## config.mk

```make
export PLATFORM = asap7
export DESIGN_NAME = onehot_scan_decoder_flat
export DESIGN_NICKNAME = d
export VERILOG_FILES = /design/src/rtl/onehot_scan_decoder_pkg.sv /design/src/rtl/onehot_scan_decoder_if.sv /design/src/rtl/onehot_scan_decoder_dwell_counter.sv /design/src/rtl/onehot_scan_decoder.sv /design/src/flat_wrapper.sv
export SDC_FILE = /design/constraint.sdc
export NUM_CORES = 1
export LEC_CHECK = 0
export BUFFER_PORTS_ARGS = -buffer_cell BUFx4_ASAP7_75t_R
export CAP_MARGIN = 20
export CORE_MARGIN = 2
export CORE_UTILIZATION = 35
export CORNER = TC
export DETAILED_ROUTE_END_ITERATION = 12
export PLACE_DENSITY = 0.55
export SLEW_MARGIN = 20
export SYNTH_ARGS = -nofsm -noshare
export SYNTH_HDL_FRONTEND = slang
export SYNTH_HIERARCHICAL = 1
export SYNTH_MINIMUM_KEEP_SIZE = 0
export SYNTH_SLANG_ARGS = --single-unit
```

## constraint.sdc

```tcl
# times in ps, capacitances in fF
create_clock -name clk -period 450 [get_ports clk]
set_input_delay 0 -clock clk [delete_from_list [all_inputs] [get_ports clk]]
set_output_delay 0 -clock clk [all_outputs]
set_load 2 [all_outputs]
```

## src/rtl/onehot_scan_decoder_pkg.sv

```systemverilog
// rtl/onehot_scan_decoder_pkg.sv - shared state and mode encodings for the one-hot scan decoder
package onehot_scan_decoder_pkg;

  // FSM encodings; 2'd3 is unused and recovers to ST_IDLE
  typedef enum logic [1:0] {
    ST_IDLE   = 2'd0,
    ST_DECODE = 2'd1,
    ST_SCAN   = 2'd2
  } state_t;

  localparam logic MODE_DECODE = 1'b0;
  localparam logic MODE_SCAN   = 1'b1;

endpackage

```

## src/rtl/onehot_scan_decoder_if.sv

```systemverilog
// rtl/onehot_scan_decoder_if.sv - control inputs and one-hot outputs of the scan decoder
interface onehot_scan_decoder_if #(
  parameter int SEL_W   = 3,
  parameter int N_OUT   = 6,
  parameter int DWELL_W = 8
);

  logic               en;
  logic               mode;
  logic [SEL_W-1:0]   a;
  logic               a_valid;
  logic [DWELL_W-1:0] dwell;
  logic [N_OUT-1:0]   y;
  logic [SEL_W-1:0]   idx;
  logic               wrap;
  logic               err;

  modport master (
    output en, mode, a, a_valid, dwell,
    input  y, idx, wrap, err
  );

  modport slave (
    input  en, mode, a, a_valid, dwell,
    output y, idx, wrap, err
  );

endinterface

```

## src/rtl/onehot_scan_decoder_dwell_counter.sv

```systemverilog
// rtl/onehot_scan_decoder_dwell_counter.sv - loadable down-counter timing each scan step
module onehot_scan_decoder_dwell_counter #(
  parameter int DWELL_W = 8
) (
  input  logic               clk,
  input  logic               rst_n,
  input  logic               load,
  input  logic [DWELL_W-1:0] load_val,
  input  logic               dec,
  output logic               zero
);

  logic [DWELL_W-1:0] cnt_q;

  // load wins over decrement; the counter parks at zero rather than wrapping
  always_ff @(posedge clk or negedge rst_n) begin
    if (!rst_n) begin
      cnt_q <= '0;
    end else if (load) begin
      cnt_q <= load_val;
    end else if (dec && (cnt_q != '0)) begin
      cnt_q <= cnt_q - 1'b1;
    end
  end

  assign zero = (cnt_q == '0);

endmodule

```

## src/rtl/onehot_scan_decoder.sv

```systemverilog
// rtl/onehot_scan_decoder.sv - registered one-hot decoder with binary decode and timed scan modes
module onehot_scan_decoder
  import onehot_scan_decoder_pkg::*;
#(
  parameter int SEL_W   = 3,
  parameter int N_OUT   = 6,
  parameter int DWELL_W = 8
) (
  input  logic                    clk,
  input  logic                    rst_n,
  onehot_scan_decoder_if.slave    bus
);

  // N_OUT held one bit wider than a so the range check never truncates
  localparam logic [SEL_W:0]   N_OUT_EXT = (SEL_W + 1)'(N_OUT);
  localparam logic [SEL_W-1:0] LAST_IDX  = SEL_W'(N_OUT - 1);

  state_t             state_q, state_nxt;
  logic [SEL_W-1:0]   idx_q, idx_nxt;
  logic [N_OUT-1:0]   y_q, y_nxt;
  logic               wrap_q, wrap_nxt;
  logic               err_q, err_nxt;
  logic               on_q, on_nxt;

  logic               a_in_range;
  logic               scan_entry;
  logic               take_a;
  logic               blank;
  logic               cnt_load;
  logic               cnt_dec;
  logic               cnt_zero;

  assign on_q       = |y_q;
  assign a_in_range = ({1'b0, bus.a} < N_OUT_EXT);

  onehot_scan_decoder_dwell_counter #(
    .DWELL_W (DWELL_W)
  ) u_dwell (
    .clk      (clk),
    .rst_n    (rst_n),
    .load     (cnt_load),
    .load_val (bus.dwell),
    .dec      (cnt_dec),
    .zero     (cnt_zero)
  );

  // state, index and pulse outputs all update together so y, idx and wrap stay coherent
  always_ff @(posedge clk or negedge rst_n) begin
    if (!rst_n) begin
      state_q <= ST_IDLE;
      idx_q   <= '0;
      y_q     <= '0;
      wrap_q  <= 1'b0;
      err_q   <= 1'b0;
    end else begin
      state_q <= state_nxt;
      idx_q   <= idx_nxt;
      y_q     <= y_nxt;
      wrap_q  <= wrap_nxt;
      err_q   <= err_nxt;
    end
  end

  // next-state and next-output selection; en=0 overrides everything else
  always_comb begin
    state_nxt  = state_q;
    idx_nxt    = idx_q;
    on_nxt     = on_q;
    wrap_nxt   = 1'b0;
    err_nxt    = 1'b0;
    cnt_load   = 1'b0;
    cnt_dec    = 1'b0;
    scan_entry = 1'b0;
    take_a     = 1'b0;
    blank      = 1'b0;

    if (!bus.en) begin
      state_nxt = ST_IDLE;
      blank     = 1'b1;
    end else begin
      case (state_q)
        ST_IDLE: begin
          if (bus.mode == MODE_SCAN) begin
            state_nxt  = ST_SCAN;
            scan_entry = 1'b1;
          end else begin
            state_nxt = ST_DECODE;
            take_a    = bus.a_valid;
          end
        end
        ST_DECODE: begin
          if (bus.mode == MODE_SCAN) begin
            state_nxt  = ST_SCAN;
            scan_entry = 1'b1;
          end else begin
            take_a = bus.a_valid;
          end
        end
        ST_SCAN: begin
          if (bus.mode == MODE_DECODE) begin
            // leaving scan blanks the outputs unless a select arrives on the same cycle
            state_nxt = ST_DECODE;
            take_a    = bus.a_valid;
            blank     = !bus.a_valid;
          end else if (cnt_zero) begin
            cnt_load = 1'b1;
            on_nxt   = 1'b1;
            if (idx_q == LAST_IDX) begin
              idx_nxt  = '0;
              wrap_nxt = 1'b1;
            end else begin
              idx_nxt = idx_q + 1'b1;
            end
          end else begin
            cnt_dec = 1'b1;
          end
        end
        default: begin
          state_nxt = ST_IDLE;
          blank     = 1'b1;
        end
      endcase
    end

    if (scan_entry) begin
      on_nxt   = 1'b1;
      idx_nxt  = '0;
      cnt_load = 1'b1;
    end

    if (take_a) begin
      if (a_in_range) begin
        on_nxt  = 1'b1;
        idx_nxt = bus.a;
      end else begin
        on_nxt  = 1'b0;
        idx_nxt = '0;
        err_nxt = 1'b1;
      end
    end

    if (blank) begin
      on_nxt  = 1'b0;
      idx_nxt = '0;
    end
  end

  // one-hot expansion of the next index; bits at or above N_OUT cannot be reached
  always_comb begin
    y_nxt = '0;
    for (int i = 0; i < N_OUT; i++) begin
      y_nxt[i] = on_nxt && (idx_nxt == SEL_W'(i));
    end
  end

  assign bus.y    = y_q;
  assign bus.idx  = idx_q;
  assign bus.wrap = wrap_q;
  assign bus.err  = err_q;

endmodule

```

## src/flat_wrapper.sv

```systemverilog
// flat-port wrapper written by rule: the top's interface ports become plain ports
module onehot_scan_decoder_flat import onehot_scan_decoder_pkg::*;
#(
  parameter int SEL_W   = 3,
  parameter int N_OUT   = 6,
  parameter int DWELL_W = 8
)
  (clk, rst_n, bus_en, bus_mode, bus_a, bus_a_valid, bus_dwell, bus_y, bus_idx, bus_wrap, bus_err);
  onehot_scan_decoder_if #(.SEL_W(SEL_W), .N_OUT(N_OUT), .DWELL_W(DWELL_W)) bus_i ();
  input  logic clk;
  input  logic rst_n;
  input wire logic [$bits(bus_i.en)-1:0] bus_en;
  input wire logic [$bits(bus_i.mode)-1:0] bus_mode;
  input wire logic [$bits(bus_i.a)-1:0] bus_a;
  input wire logic [$bits(bus_i.a_valid)-1:0] bus_a_valid;
  input wire logic [$bits(bus_i.dwell)-1:0] bus_dwell;
  output wire logic [$bits(bus_i.y)-1:0] bus_y;
  output wire logic [$bits(bus_i.idx)-1:0] bus_idx;
  output wire logic [$bits(bus_i.wrap)-1:0] bus_wrap;
  output wire logic [$bits(bus_i.err)-1:0] bus_err;
  assign bus_i.en = bus_en;
  assign bus_i.mode = bus_mode;
  assign bus_i.a = bus_a;
  assign bus_i.a_valid = bus_a_valid;
  assign bus_i.dwell = bus_dwell;
  assign bus_y = bus_i.y;
  assign bus_idx = bus_i.idx;
  assign bus_wrap = bus_i.wrap;
  assign bus_err = bus_i.err;
  onehot_scan_decoder #(.SEL_W(SEL_W), .N_OUT(N_OUT), .DWELL_W(DWELL_W)) u_core (.clk(clk), .rst_n(rst_n), .bus(bus_i));
endmodule
```

## asap7_excerpts/config.mk

```make
# Excerpt of asap7/config.mk
# The design's config.mk overrides what is set with ?=.
export DONT_USE_CELLS          = *x1p*_ASAP7* *xp*_ASAP7*
export DONT_USE_CELLS          += SDF* ICG*
export PLACE_DENSITY ?= 0.60
export MIN_ROUTING_LAYER       ?= M2
export MIN_CLK_ROUTING_LAYER   ?= M4
export MAX_ROUTING_LAYER       ?= M7
```

## asap7_excerpts/tech.lef

```lef
# Excerpt of asap7/lef/asap7_tech_1x_201209.lef
LAYER M1
  TYPE ROUTING ;
  DIRECTION VERTICAL ;
  PITCH 0.036 ;
  WIDTH 0.018 ;
END M1
LAYER M2
  TYPE ROUTING ;
  DIRECTION HORIZONTAL ;
  WIDTH 0.018 ;
  PITCH 0.045 0.036 ;
END M2
LAYER M3
  TYPE ROUTING ;
  DIRECTION VERTICAL ;
  PITCH 0.036 ;
  WIDTH 0.018 ;
END M3
LAYER M4
  TYPE ROUTING ;
  DIRECTION HORIZONTAL ;
  PITCH 0.048 ;
  WIDTH 0.024 ;
END M4
LAYER M5
  TYPE ROUTING ;
  DIRECTION VERTICAL ;
  PITCH 0.048 ;
  WIDTH 0.024 ;
END M5
LAYER M6
  TYPE ROUTING ;
  DIRECTION HORIZONTAL ;
  PITCH 0.064 ;
  WIDTH 0.032 ;
END M6
LAYER M7
  TYPE ROUTING ;
  DIRECTION VERTICAL ;
  PITCH 0.064 ;
  WIDTH 0.032 ;
  TYPE ROUTING ;
  DIRECTION VERTICAL ;
END M7
# Excerpt of asap7/lef/asap7sc7p5t_28_R_1x_220121a.lef
SITE asap7sc7p5t
  CLASS CORE ;
  SIZE 0.054 BY 0.270 ;
END asap7sc7p5t
```

## asap7_excerpts/setRC.tcl

```tcl
# Excerpt of asap7/setRC.tcl
# Resistance in kohm and capacitance in fF, per um of wire. Final timing uses extracted values instead.
set_layer_rc -layer M2 -resistance 4.62311E-02 -capacitance 1.84542E-01
set_layer_rc -layer M3 -resistance 3.63251E-02 -capacitance 1.53955E-01
set_layer_rc -layer M4 -resistance 2.03083E-02 -capacitance 1.89434E-01
set_layer_rc -layer M5 -resistance 1.93005E-02 -capacitance 1.71593E-01
set_layer_rc -layer M6 -resistance 1.18619E-02 -capacitance 1.76146E-01
set_layer_rc -layer M7 -resistance 1.25311E-02 -capacitance 1.47030E-01
set_wire_rc -signal -resistance 3.23151E-02 -capacitance 1.73323E-01
set_wire_rc -clock -resistance 5.13971E-02 -capacitance 1.44549E-01
```

## asap7_excerpts/cells.lib

```liberty
/* Excerpt of the cell library that the flow read, with its values unchanged. It holds, for a
   selection of cell families, the type with the most instances after synthesis. It also covers part
   of the worst setup path after synthesis. Some of that path's arcs have their delay table, in
   full. Where several tables fit an arc's edges, the slowest sets its delay; tables that set no
   delay on this path are left out. The other tables are samples, cut to their first index points.
   All files have the units and conditions of the first. Everything else is left out. */
/* asap7/lib/NLDM/asap7sc7p5t_AO_RVT_TT_nldm_211120.lib.gz */
library (asap7sc7p5t_AO_RVT_TT_nldm_211120) {
  delay_model : table_lookup;
  capacitive_load_unit (1,ff);
  leakage_power_unit : "1pW";
  time_unit : "1ps";
  voltage_unit : "1V";
  nom_temperature : 25;
  nom_voltage : 0.7;
  operating_conditions (PVT_0P7V_25C) {
    process : 1;
    temperature : 25;
    voltage : 0.7;
  }
  lu_table_template (delay_template_7x7_x1) {
    variable_1 : input_net_transition;
    variable_2 : total_output_net_capacitance;
  }
  cell (AO21x1_ASAP7_75t_R) {
    area : 0.08748;
    leakage_power () {
      value : 121.333;
    }
    pin (Y) {
      direction : output;
      function : "(A1 * A2) + (B)";
    }
    pin (A1) {
      direction : input;
      capacitance : 0.556025;
      rise_capacitance : 0.556025;
      fall_capacitance : 0.547479;
    }
    pin (A2) {
      direction : input;
      capacitance : 0.57002;
      rise_capacitance : 0.57002;
      fall_capacitance : 0.56961;
    }
    pin (B) {
      direction : input;
      capacitance : 0.570737;
      rise_capacitance : 0.56451;
      fall_capacitance : 0.570737;
    }
  }
  cell (AOI21x1_ASAP7_75t_R) {
    area : 0.11664;
    pin (Y) {
      direction : output;
      function : "(!A1 * !B) + (!A2 * !B)";
      timing () {
        related_pin : "B";
        timing_sense : negative_unate;
        timing_type : combinational;
        when : "(A1 * !A2)";
        cell_rise (delay_template_7x7_x1) {
          index_1 ("5, 10, 20, 40, 80, 160, 320");
          index_2 ("0.36, 0.72, 1.44, 2.88, 5.76, 11.52, 23.04");
          values ( \
            "8.80199, 10.2761, 13.1697, 18.8431, 30.0584, 52.3643, 96.8933", \
            "10.3047, 11.7541, 14.7002, 20.4118, 31.6265, 53.9589, 98.4339", \
            "13.0771, 14.8806, 17.9231, 23.5692, 34.8207, 57.2122, 101.641", \
            "16.8376, 19.17, 23.2923, 30.0869, 41.5055, 63.7484, 108.211", \
            "21.7051, 24.8988, 30.3837, 39.5375, 54.1464, 77.5279, 121.396", \
            "28.1571, 32.4026, 39.7459, 52.1511, 71.3536, 102.296, 149.052", \
            "36.7224, 42.3474, 52.0501, 68.4358, 94.4841, 135.466, 197.9" \
          );
        }
      }
    }
    pin (A1) {
      direction : input;
      capacitance : 1.11252;
      rise_capacitance : 1.09883;
      fall_capacitance : 1.11252;
    }
    pin (A2) {
      direction : input;
      capacitance : 0.963289;
      rise_capacitance : 0.963289;
      fall_capacitance : 0.962465;
    }
    pin (B) {
      direction : input;
      capacitance : 1.13437;
      rise_capacitance : 1.13437;
      fall_capacitance : 1.1324;
    }
  }
}
/* asap7/lib/NLDM/asap7sc7p5t_INVBUF_RVT_TT_nldm_220122.lib.gz */
library (asap7sc7p5t_INVBUF_RVT_TT_nldm_211120) {
  lu_table_template (delay_template_7x7_x1) {
    variable_1 : input_net_transition;
    variable_2 : total_output_net_capacitance;
  }
  cell (BUFx6f_ASAP7_75t_R) {
    area : 0.1458;
    pin (Y) {
      direction : output;
      function : "A";
      timing () {
        related_pin : "A";
        timing_sense : positive_unate;
        timing_type : combinational;
        cell_rise (delay_template_7x7_x1) {
          index_1 ("5, 10, 20, 40, 80, 160, 320");
          index_2 ("2.88, 5.76, 11.52, 23.04, 46.08, 92.16, 184.32");
          values ( \
            "14.6889, 17.1104, 21.3629, 29.3102, 44.8283, 75.684, 137.297", \
            "16.4199, 18.8364, 23.095, 31.0416, 46.5694, 77.4367, 139.047", \
            "19.7255, 22.1322, 26.3731, 34.3126, 49.7557, 80.5637, 142.182", \
            "24.7103, 27.1907, 31.4782, 39.4574, 54.9336, 85.8037, 147.427", \
            "31.5073, 34.1041, 38.4662, 46.4557, 61.9693, 92.7839, 154.335", \
            "40.4254, 43.3018, 47.886, 55.9021, 71.342, 102.21, 164.215", \
            "51.7087, 55.0676, 60.1395, 68.4044, 83.7605, 114.497, 176.085" \
          );
        }
      }
    }
    pin (A) {
      direction : input;
      capacitance : 1.20287;
      rise_capacitance : 1.20169;
      fall_capacitance : 1.20287;
    }
  }
  cell (INVx1_ASAP7_75t_R) {
    area : 0.04374;
    leakage_power () {
      value : 51.1588;
    }
    pin (Y) {
      direction : output;
      function : "!A";
      timing () {
        related_pin : "A";
        timing_sense : negative_unate;
        timing_type : combinational;
        cell_fall (delay_template_7x7_x1) {
          index_1 ("5, 10, 20, 40, 80, 160, 320");
          index_2 ("0.72, 1.44, 2.88, 5.76, 11.52, 23.04, 46.08");
          values ( \
            "6.00518, 8.39622, 13.0781, 22.4237, 41.1426, 78.379, 153.031", \
            "7.71302, 10.1596, 14.8368, 24.1492, 42.761, 80.0613, 154.617", \
            "10.1061, 13.3743, 18.4017, 27.697, 46.399, 83.5346, 158.105", \
            "13.269, 17.8226, 24.5832, 35.049, 53.655, 90.7296, 165.181", \
            "17.3575, 23.7179, 33.1966, 47.1425, 68.0362, 105.158, 179.514", \
            "22.5185, 31.2389, 44.3655, 63.7283, 92.1292, 134.491, 208.906", \
            "28.6074, 40.4989, 58.5851, 85.3283, 124.678, 182.428, 267.697" \
          );
        }
      }
    }
    pin (A) {
      direction : input;
      capacitance : 0.619928;
      rise_capacitance : 0.619928;
      fall_capacitance : 0.619647;
    }
  }
}
/* asap7/lib/NLDM/asap7sc7p5t_OA_RVT_TT_nldm_211120.lib.gz */
library (asap7sc7p5t_OA_RVT_TT_nldm_211120) {
  cell (OA211x2_ASAP7_75t_R) {
    area : 0.11664;
    leakage_power () {
      value : 158.446;
    }
    pin (Y) {
      direction : output;
      function : "(A1 * B * C) + (A2 * B * C)";
    }
    pin (A1) {
      direction : input;
      capacitance : 0.488092;
      rise_capacitance : 0.483123;
      fall_capacitance : 0.488092;
    }
    pin (A2) {
      direction : input;
      capacitance : 0.516908;
      rise_capacitance : 0.516651;
      fall_capacitance : 0.516908;
    }
    pin (B) {
      direction : input;
      capacitance : 0.393812;
      rise_capacitance : 0.393812;
      fall_capacitance : 0.387549;
    }
    pin (C) {
      direction : input;
      capacitance : 0.404454;
      rise_capacitance : 0.404454;
      fall_capacitance : 0.395856;
    }
  }
}
/* asap7/lib/NLDM/asap7sc7p5t_SEQ_RVT_TT_nldm_220123.lib */
library (asap7sc7p5t_SEQ_RVT_TT_nldm_220123) {
  power_lut_template (passive_power_template_7x1) {
    variable_1 : input_transition_time;
  }
  cell (DFFASRHQNx1_ASAP7_75t_R) {
    area : 0.37908;
    leakage_power () {
      value : 288.555;
    }
    pin (QN) {
      direction : output;
      function : "IQN";
    }
    pin (CLK) {
      direction : input;
      capacitance : 0.462899;
      rise_capacitance : 0.462899;
      fall_capacitance : 0.461096;
      internal_power () {
        when : "(!D * !RESETN * !SETN * !QN)";
        rise_power (passive_power_template_7x1) {
          index_1 ("5, 10, 20");
          values ( \
            "0.267014, 0.264108, 0.259228" \
          );
        }
      }
    }
    pin (D) {
      direction : input;
      capacitance : 0.561679;
      rise_capacitance : 0.561679;
      fall_capacitance : 0.558755;
    }
    pin (RESETN) {
      direction : input;
      capacitance : 0.73979;
      rise_capacitance : 0.73979;
      fall_capacitance : 0.737324;
    }
    pin (SETN) {
      direction : input;
      capacitance : 1.07945;
      rise_capacitance : 1.07724;
      fall_capacitance : 1.07945;
    }
    ff (IQN,IQNN) {
      clear : "!SETN";
      clocked_on : "CLK";
      next_state : "!D";
      preset : "!RESETN";
    }
  }
}
/* asap7/lib/NLDM/asap7sc7p5t_SIMPLE_RVT_TT_nldm_211120.lib.gz */
library (asap7sc7p5t_SIMPLE_RVT_TT_nldm_211120) {
  cell (AND2x2_ASAP7_75t_R) {
    area : 0.08748;
    leakage_power () {
      value : 149.786;
    }
    pin (Y) {
      direction : output;
      function : "(A * B)";
    }
    pin (A) {
      direction : input;
      capacitance : 0.483326;
      rise_capacitance : 0.483326;
      fall_capacitance : 0.470103;
    }
    pin (B) {
      direction : input;
      capacitance : 0.526322;
      rise_capacitance : 0.526025;
      fall_capacitance : 0.526322;
    }
  }
}
```

# After elaboration in Yosys (flattened, before gate mapping)
# Index checks and enable logic that the tools add are counted.
# Widths: inputs -> output; s select.
op_classes:
  n_reduce_logical: 17
  addsub: 2
  n_eq_ne: 10
  muxes: 49
  n_lt_le_gt_ge: 1
op_table:
  columns: ["cell", "count"]
  rows:
  - ["$mux 1", 32]
  - ["$mux 3", 9]
  - ["$mux 8", 2]
  - ["$eq 3x3->1 const B", 3]
  - ["$logic_not 8->1", 1]
  - ["$mux 2", 4]
  - ["$reduce_bool 8->1", 1]
  - ["$sub 8x1->8 const B", 1]
  - ["$logic_and 1x1->1", 7]
  - ["$eq 3x2->1 const B", 2]
  - ["$ne 3x3->1 const B", 2]
  - ["$pmux 2 s3", 1]
  - ["$reduce_or 6->1", 1]
  - ["$add 3x1->3 const B", 1]
  - ["$eq 3x1->1 const B", 1]
  - ["$logic_not 3->1", 1]
  - ["$lt 3x3->1 const B", 1]
  - ["$reduce_or 3->1", 1]
  - ["$eq 2x1->1 const B", 1]
  - ["$eq 2x2->1 const B", 1]
  - ["$logic_not 2->1", 1]
  - ["$pmux 1 s2", 1]
  - ["$reduce_and 2->1", 1]
  - ["$reduce_bool 2->1", 1]
  - ["other kinds (2)", 2]
word_totals:
  elab_cells: 85
  reg_bits: 21
  out_inout_bits: 11

# Logic depth before layout (Yosys ltp)
logic_depth:
  ltp_word: 11
  mapped_depth: 10
  ltp_nobuf: 8

# Hierarchy
# The synthesis kept the hierarchy.
by_module_without_submodules:
  columns: ["mod", "cells_each", "seq_area_each_um2", "instances", "area_each_um2"]
  rows:
  - ["onehot_scan_decoder", 86, 4.928, 1, 11.460]
  - ["onehot_scan_decoder_dwell_counter", 59, 3.033, 1, 7.990]

# Least setup slack after synthesis
# Ideal clock, no wire load.
synth_path:
  path_kind: "register to register"
  from: "register u_core.u_dwell.cnt_q[0]"
  to: "register u_core.u_dwell.cnt_q[5]"
  n_path_buf: 2
  path_slack_ps: 114.8
  stages_incl_launch_ff: 10
  arrival_time_ps: 312.4
  required_time_ps: 427.2
  cell_sequence: "DFFASRHQNx1 -> AND4x2 -> BUFx6f -> AND2x2 -> AO21x1 -> AND2x2 -> INVx1 -> BUFx2 -> OA211x2 -> AOI21x1"
synth_between:
  elab_chain_len: 7
  word_cells_on_any_way: 16
  classes_between: "1 x add/sub; 11 x mux; 4 x reduce/logical"
synth_rtl:
  columns: ["element", "line", "text"]
  rows:
  - ["start: declaration", "onehot_scan_decoder_dwell_counter.sv:13", "logic [DWELL_W-1:0] cnt_q;"]
  - ["start signal: assignment", "onehot_scan_decoder_dwell_counter.sv:20", "cnt_q <= load_val;"]
  - ["start signal: assignment", "onehot_scan_decoder_dwell_counter.sv:22", "cnt_q <= cnt_q - 1'b1;"]
  - ["$logic_not 8->1 *", "onehot_scan_decoder_dwell_counter.sv:26", "assign zero = (cnt_q == '0);"]
  - ["via u_core.cnt_zero", "onehot_scan_decoder.sv:31", "logic cnt_zero;"]
  - ["$mux 1 *", "onehot_scan_decoder.sv:105", "end else if (cnt_zero) begin"]
  - ["$mux 1 *", "onehot_scan_decoder.sv:100", "if (bus.mode == MODE_DECODE) begin"]
  - ["$mux 1 *", "onehot_scan_decoder.sv:81", "case (state_q)"]
  - ["$mux 1 *", "onehot_scan_decoder.sv:77", "if (!bus.en) begin"]
  - ["$mux 1 *", "onehot_scan_decoder.sv:125", "if (scan_entry) begin"]
  - ["via u_core.cnt_load", "onehot_scan_decoder.sv:29", "logic cnt_load;"]
  - ["$mux 8 / $reduce_bool 2->1 (equally long branches)", null, null]
# Mark *: on every way through the listed nets, which the timed path passes. The rest lies on a longest branch. The select of a mux whose other input is x is not followed.
# A chain may end at the register's enable or synchronous reset.

# Worst setup path after layout
layout_path:
  from: "register u_core.u_dwell.cnt_q[0]"
  to: "register u_core.u_dwell.cnt_q[4]"
# The elaborated chain is that of the path after synthesis.

# Use of the excerpt's cells after synthesis
synth_cell_usage:
  columns: ["cell", "count", "area_um2"]
  rows:
  - ["INVx1", 28, 1.225]
  - ["DFFASRHQNx1", 21, 7.961]
  - ["AND2x2", 14, 1.225]
  - ["OA211x2", 8, 0.933]
  - ["AO21x1", 7, 0.612]
  - ["BUFx6f", 4, 0.583]
  - ["AOI21x1", 4, 0.467]
  - ["other types (21)", 59, 6.444]
  - ["all cells", 145, 19.450]

# Slew, load and delay along the worst setup path after synthesis
# Ideal clock, no wire load.
synth_launch:
  path_kind: "register to register"
  launch_clock_arrival_ps: 0.0
synth_arcs:
  columns: ["cell", "arc", "edge_in_out", "in_slew_ps", "fanout", "output_load_fF", "cell_delay_ps"]
  rows:
  - ["DFFASRHQNx1", "CLK -> QN", "rise -> rise", 0.0, 4, 3.30, 65.3]
  - ["AND4x2", "C -> Y", "rise -> rise", 42.8, 1, 1.20, 41.4]
  - ["BUFx6f", "A -> Y", "rise -> rise", 16.0, 10, 6.46, 21.3]
  - ["AND2x2", "A -> Y", "rise -> rise", 13.9, 5, 2.75, 25.0]
  - ["AO21x1", "A1 -> Y", "rise -> rise", 17.6, 2, 0.93, 20.5]
  - ["AND2x2", "B -> Y", "rise -> rise", 12.8, 8, 4.30, 28.6]
  - ["INVx1", "A -> Y", "rise -> fall", 23.9, 5, 2.66, 18.8]
  - ["BUFx2", "A -> Y", "fall -> fall", 22.6, 10, 6.92, 34.9]
  - ["OA211x2", "C -> Y", "fall -> fall", 27.6, 1, 1.13, 44.1]
  - ["AOI21x1", "B -> Y", "fall -> rise", 14.5, 1, 0.56, 12.5]
synth_capture:
  arrival_time_ps: 312.4
  required_time_ps: 427.2
  path_slack_ps: 114.8

==> summary.md <==
| Metric | Value |
|---|---|
| CTS sink count | 21 |
| Starting Density | between 30% and 40% |
| Most used DFF post-synth | DFFASRHQNx1 |
| Dpl ws | roughly 84 ps |
| Layout Utilization | 47.61% |
| Vias | ~1,500 |
| Fin crit period | 368.0 ps |
| Hold Path Class | in2reg |
| I/O pins | 27 |
| Area share of xor/xnor cells in the synthesized design | roughly 2.5% |
| Lkg Pwr | approximately 0.019 uW |
| Antenna Cells | 0 |
| Avg Inst Size Synth | approximately 0.13 um^2 |
| DP Wirelength | between 300 and 400 um |
| Final nets | roughly 230 |
| Remaining antenna violation count | 0 |
| Final setup vio count | 0 |
| Failing checks | negative hold slack |
| Total CTS buffers | 3 |
| Largest family of logic cells by synthesized area | simple AND/OR/NAND/NOR gates |
| Fin area | ~26 um^2 |
| Crit share post-route | 81.79% |
| Die area | between 100 and 150 um^2 |
| DR iter-0 viols | 38 |
| Fin. max-slew vios | 0 |
| TritonRoute pass-1 iters | 2 |
| Number of synthesized register bits | 21 |
| Complex-gate fraction of the synthesized area | 20.39% |
| Synthesized cell area | 19.45 um^2 |
| Avg WL per Cell | between 1.5 and 2 um |
| Register area share after synthesis | approximately two fifths |
| CTS tree | done |
| Unrepaired setup endpoints after global routing | false |
| Status | complete, but fails checks |
| Root Driver | BUFx2 |
| Peak supply drop | roughly 1.2 mV |
| RD Place Congestion | between 0.5 and 0.6 |
| R2R cell count | 8 |
| Setup ws final | 81.96 ps |
| Clock-pin slew on the worst setup and hold paths | between 30 and 40 ps |
| Via density | roughly 6 |
| Placeable Area | roughly 54 um^2 |
| Chip height | between 10 and 15 um |
| Clock Path Buffers | 2 |
| Max cap viols | 0 |
| P per Cell Area | 4276 mW/mm^2 |
| Area after DPL | approximately 24 um^2 |
| Worst-path fanout max | 14 |
| Vias in the first global route | 1,473 |
| DRC | 0 |
| Distinct cell type count after synthesis | 28 |
| Simple-Gate Fraction of Synth Area | approximately a quarter |
| Adder-cell share of the synthesized area | 0% |
| FMAX | ~2.7 GHz |
| H-Tree Depth | 1 |
| Worst-Margin Slew | 105.3 ps |
| Data required, critical path | 499 ps |
| Reg2reg setup slack | between 80 and 90 ps |
| Asr flop ratio synth | 100.0% |
| Slowest cell on crit path | DFFASRHQNx1 |
| Worst rel slew slack | 67.11% |
| Total grt overflow | 0 |
| Yosys warnings | 34 |
| DIE WIDTH | between 10 and 15 um |
| Critical path class | reg2reg |
| Largest net degree at the start of global routing | 22 |
| Arr. time, crit path | 417 ps |
| First-pass GRT wire length | 664 um |
| FP Rows | 27 |
| Total global-route track usage | between 3 and 4% |
| Critical path capture point type | flop |
| WHS | -0.01095 ps |
| Crit path cell chain | AND4x2 > AND2x2 > AO21x1 > AND2x2 > INVx1 > AND4x2 > AOI21x1 > OA211x2 |
| Share of post-route cells with drive strength above 1 | a little over two fifths |
| Hold Fails Final Rpt | 1 |
| CP startpoint kind | flop |
| Hold depth | 4 |
| Slowest cell delay on critical path | 82 ps |
| Setup TNS | 0 ps |
| Mapped Cells | between 100 and 150 |
| Final wirelength | about 400 um |
| IO Port Bufs | 26 |
| Area delta synth->final | 32.01% |
| Worst clock skew | between 4 and 5 ps |
| Clock Latency Late Sink | 48 ps |
-- state kept, by name, summed over array words and instances, names as in the netlist --
register	flops
u_core/u_dwell/cnt_q	8
u_core/bus.y	6
u_core/bus.idx	3
u_core/state_q	2
u_core/bus.err	1
u_core/bus.wrap	1
-- placed cells by master (no fill, tap or decap), drive strengths merged, types with 6 or more instances in the layout --
| cell type | netlist | final |
|---|---|---|
| BUF | 5 | 51 |
| TIEHI | 2 | 21 |
| AND4 | 12 | 12 |
| AO21 | 7 | 7 |
| OA21 | 6 | 6 |
| OA211 | 8 | 8 |
| NAND2 | 6 | 6 |
| AND2 | 14 | 14 |
| DFFASRHQN | 21 | 21 |
| INV | 28 | 28 |
| OAI21 | 6 | 6 |
-- synthesized netlist by cell type (3+ instances only) --
library cell  instances  area share (%)
OR5x1                 3             1.8
AND4x1                6             3.1
AOI21x1               4             2.4
INVx1                28             6.3
OAI21x1               6             3.6
OA211x2               8             4.8
DFFASRHQNx1          21              41
AND4x2                6             3.6
AND2x2               14             6.3
AO21x1                7             3.1
OA21x2                6             3.1
BUFx6f                4             3.0
AND3x1                3             1.3
NAND2x1               6             2.7
AND5x1                4             2.4
OR3x1                 4             1.8
-- path summary, 6_finish.rpt --
kind / from / end
max: u_core/u_dwell/cnt_q[0]$_DFFE_PN0P_ / u_core/u_dwell/cnt_q[4]$_DFFE_PN0P_
min: bus_a[1] / u_core/bus.err$_DFF_PN0_
max reg2reg: u_core/u_dwell/cnt_q[0]$_DFFE_PN0P_ / u_core/u_dwell/cnt_q[4]$_DFFE_PN0P_
min reg2reg: u_core/bus.idx[1]$_DFF_PN0_ / u_core/bus.wrap$_DFF_PN0_
max in group asynchronous: rst_n / u_core/state_q[0]$_DFFE_PN0P_
min in group asynchronous: rst_n / u_core/bus.y[5]$_DFF_PN0_
-- layout make-up --
cell class / instances / area (um^2)
Inverter: 28 / 1.225
Multi-Input combinational cell: 89 / 9.521
Fill cell: 296 / 28.26
Sequential cell: 21 / 7.961
Clock buffer: 4 / 0.2916
Tap cell: 54 / 1.575
Tie cell: 21 / 0.9185
Timing Repair Buffer: 47 / 4.184
-- stage by stage --
stage	instances	total power, uW	hold WS, ps
3_3_place_gp	239	81.26	11.43
3_5_place_dp	239	81.73	11.85
6_report	264	109.8	-0.01095
4_1_cts	263	110.1	0.07238
5_1_grt	264	113.8	1.185
2_1_floorplan	164	74.74	-21.16
-- worst max-delay path, delay by kind of cell, from the launching register on --
kind | cells | cell delay (ps)
DFF | 1 | 82
and+or+nand+nor | 4 | 157
buffers and inverters | 1 | 55
AOI/OAI and AO/OA | 3 | 73
-- power breakdown --
| part | total (uW) | leakage, uW | switching (uW) | internal (uW) |
|---|---|---|---|---|
| registers | 48.5 | 0.00332 | 5.45 | 43.0 |
| logic | 34.9 | 0.0155 | 16.2 | 18.7 |
| clock network | 26.4 | 0.000273 | 17.3 | 9.10 |
| total | 110 | 0.0191 | 39.0 | 70.8 |
-- routing by layer --
metal | GRT usage (%) | up-vias | routed length (um)
M1 | - | 613 | -
M2 | 8.085 | 850 | 158
M3 | 7.396 | 65 | 191
M4 | 1.045 | 18 | 27
M5 | 1.840 | 0 | 23
M6 | 0 | 0 | 0
M7 | 0 | - | 0
-- what timing repair did --
action	in CTS	in global routing
resized for setup	0	0
setup buffers	0	0
endpoints found under the hold margin	38	1
hold buffers	20	1
-- kinds of logic (layout without fill, tap and decap cells) --
logic type	count (synthesis)	in the layout
XOR/XNOR	3	3
AND/OR/NAND/NOR	51	51
buffers and inverters	33	79
AO/OA/AOI/OAI	35	35
other	2	21
flip-flops	21	21
No activity file was read; power rests on OpenSTA's default activity.
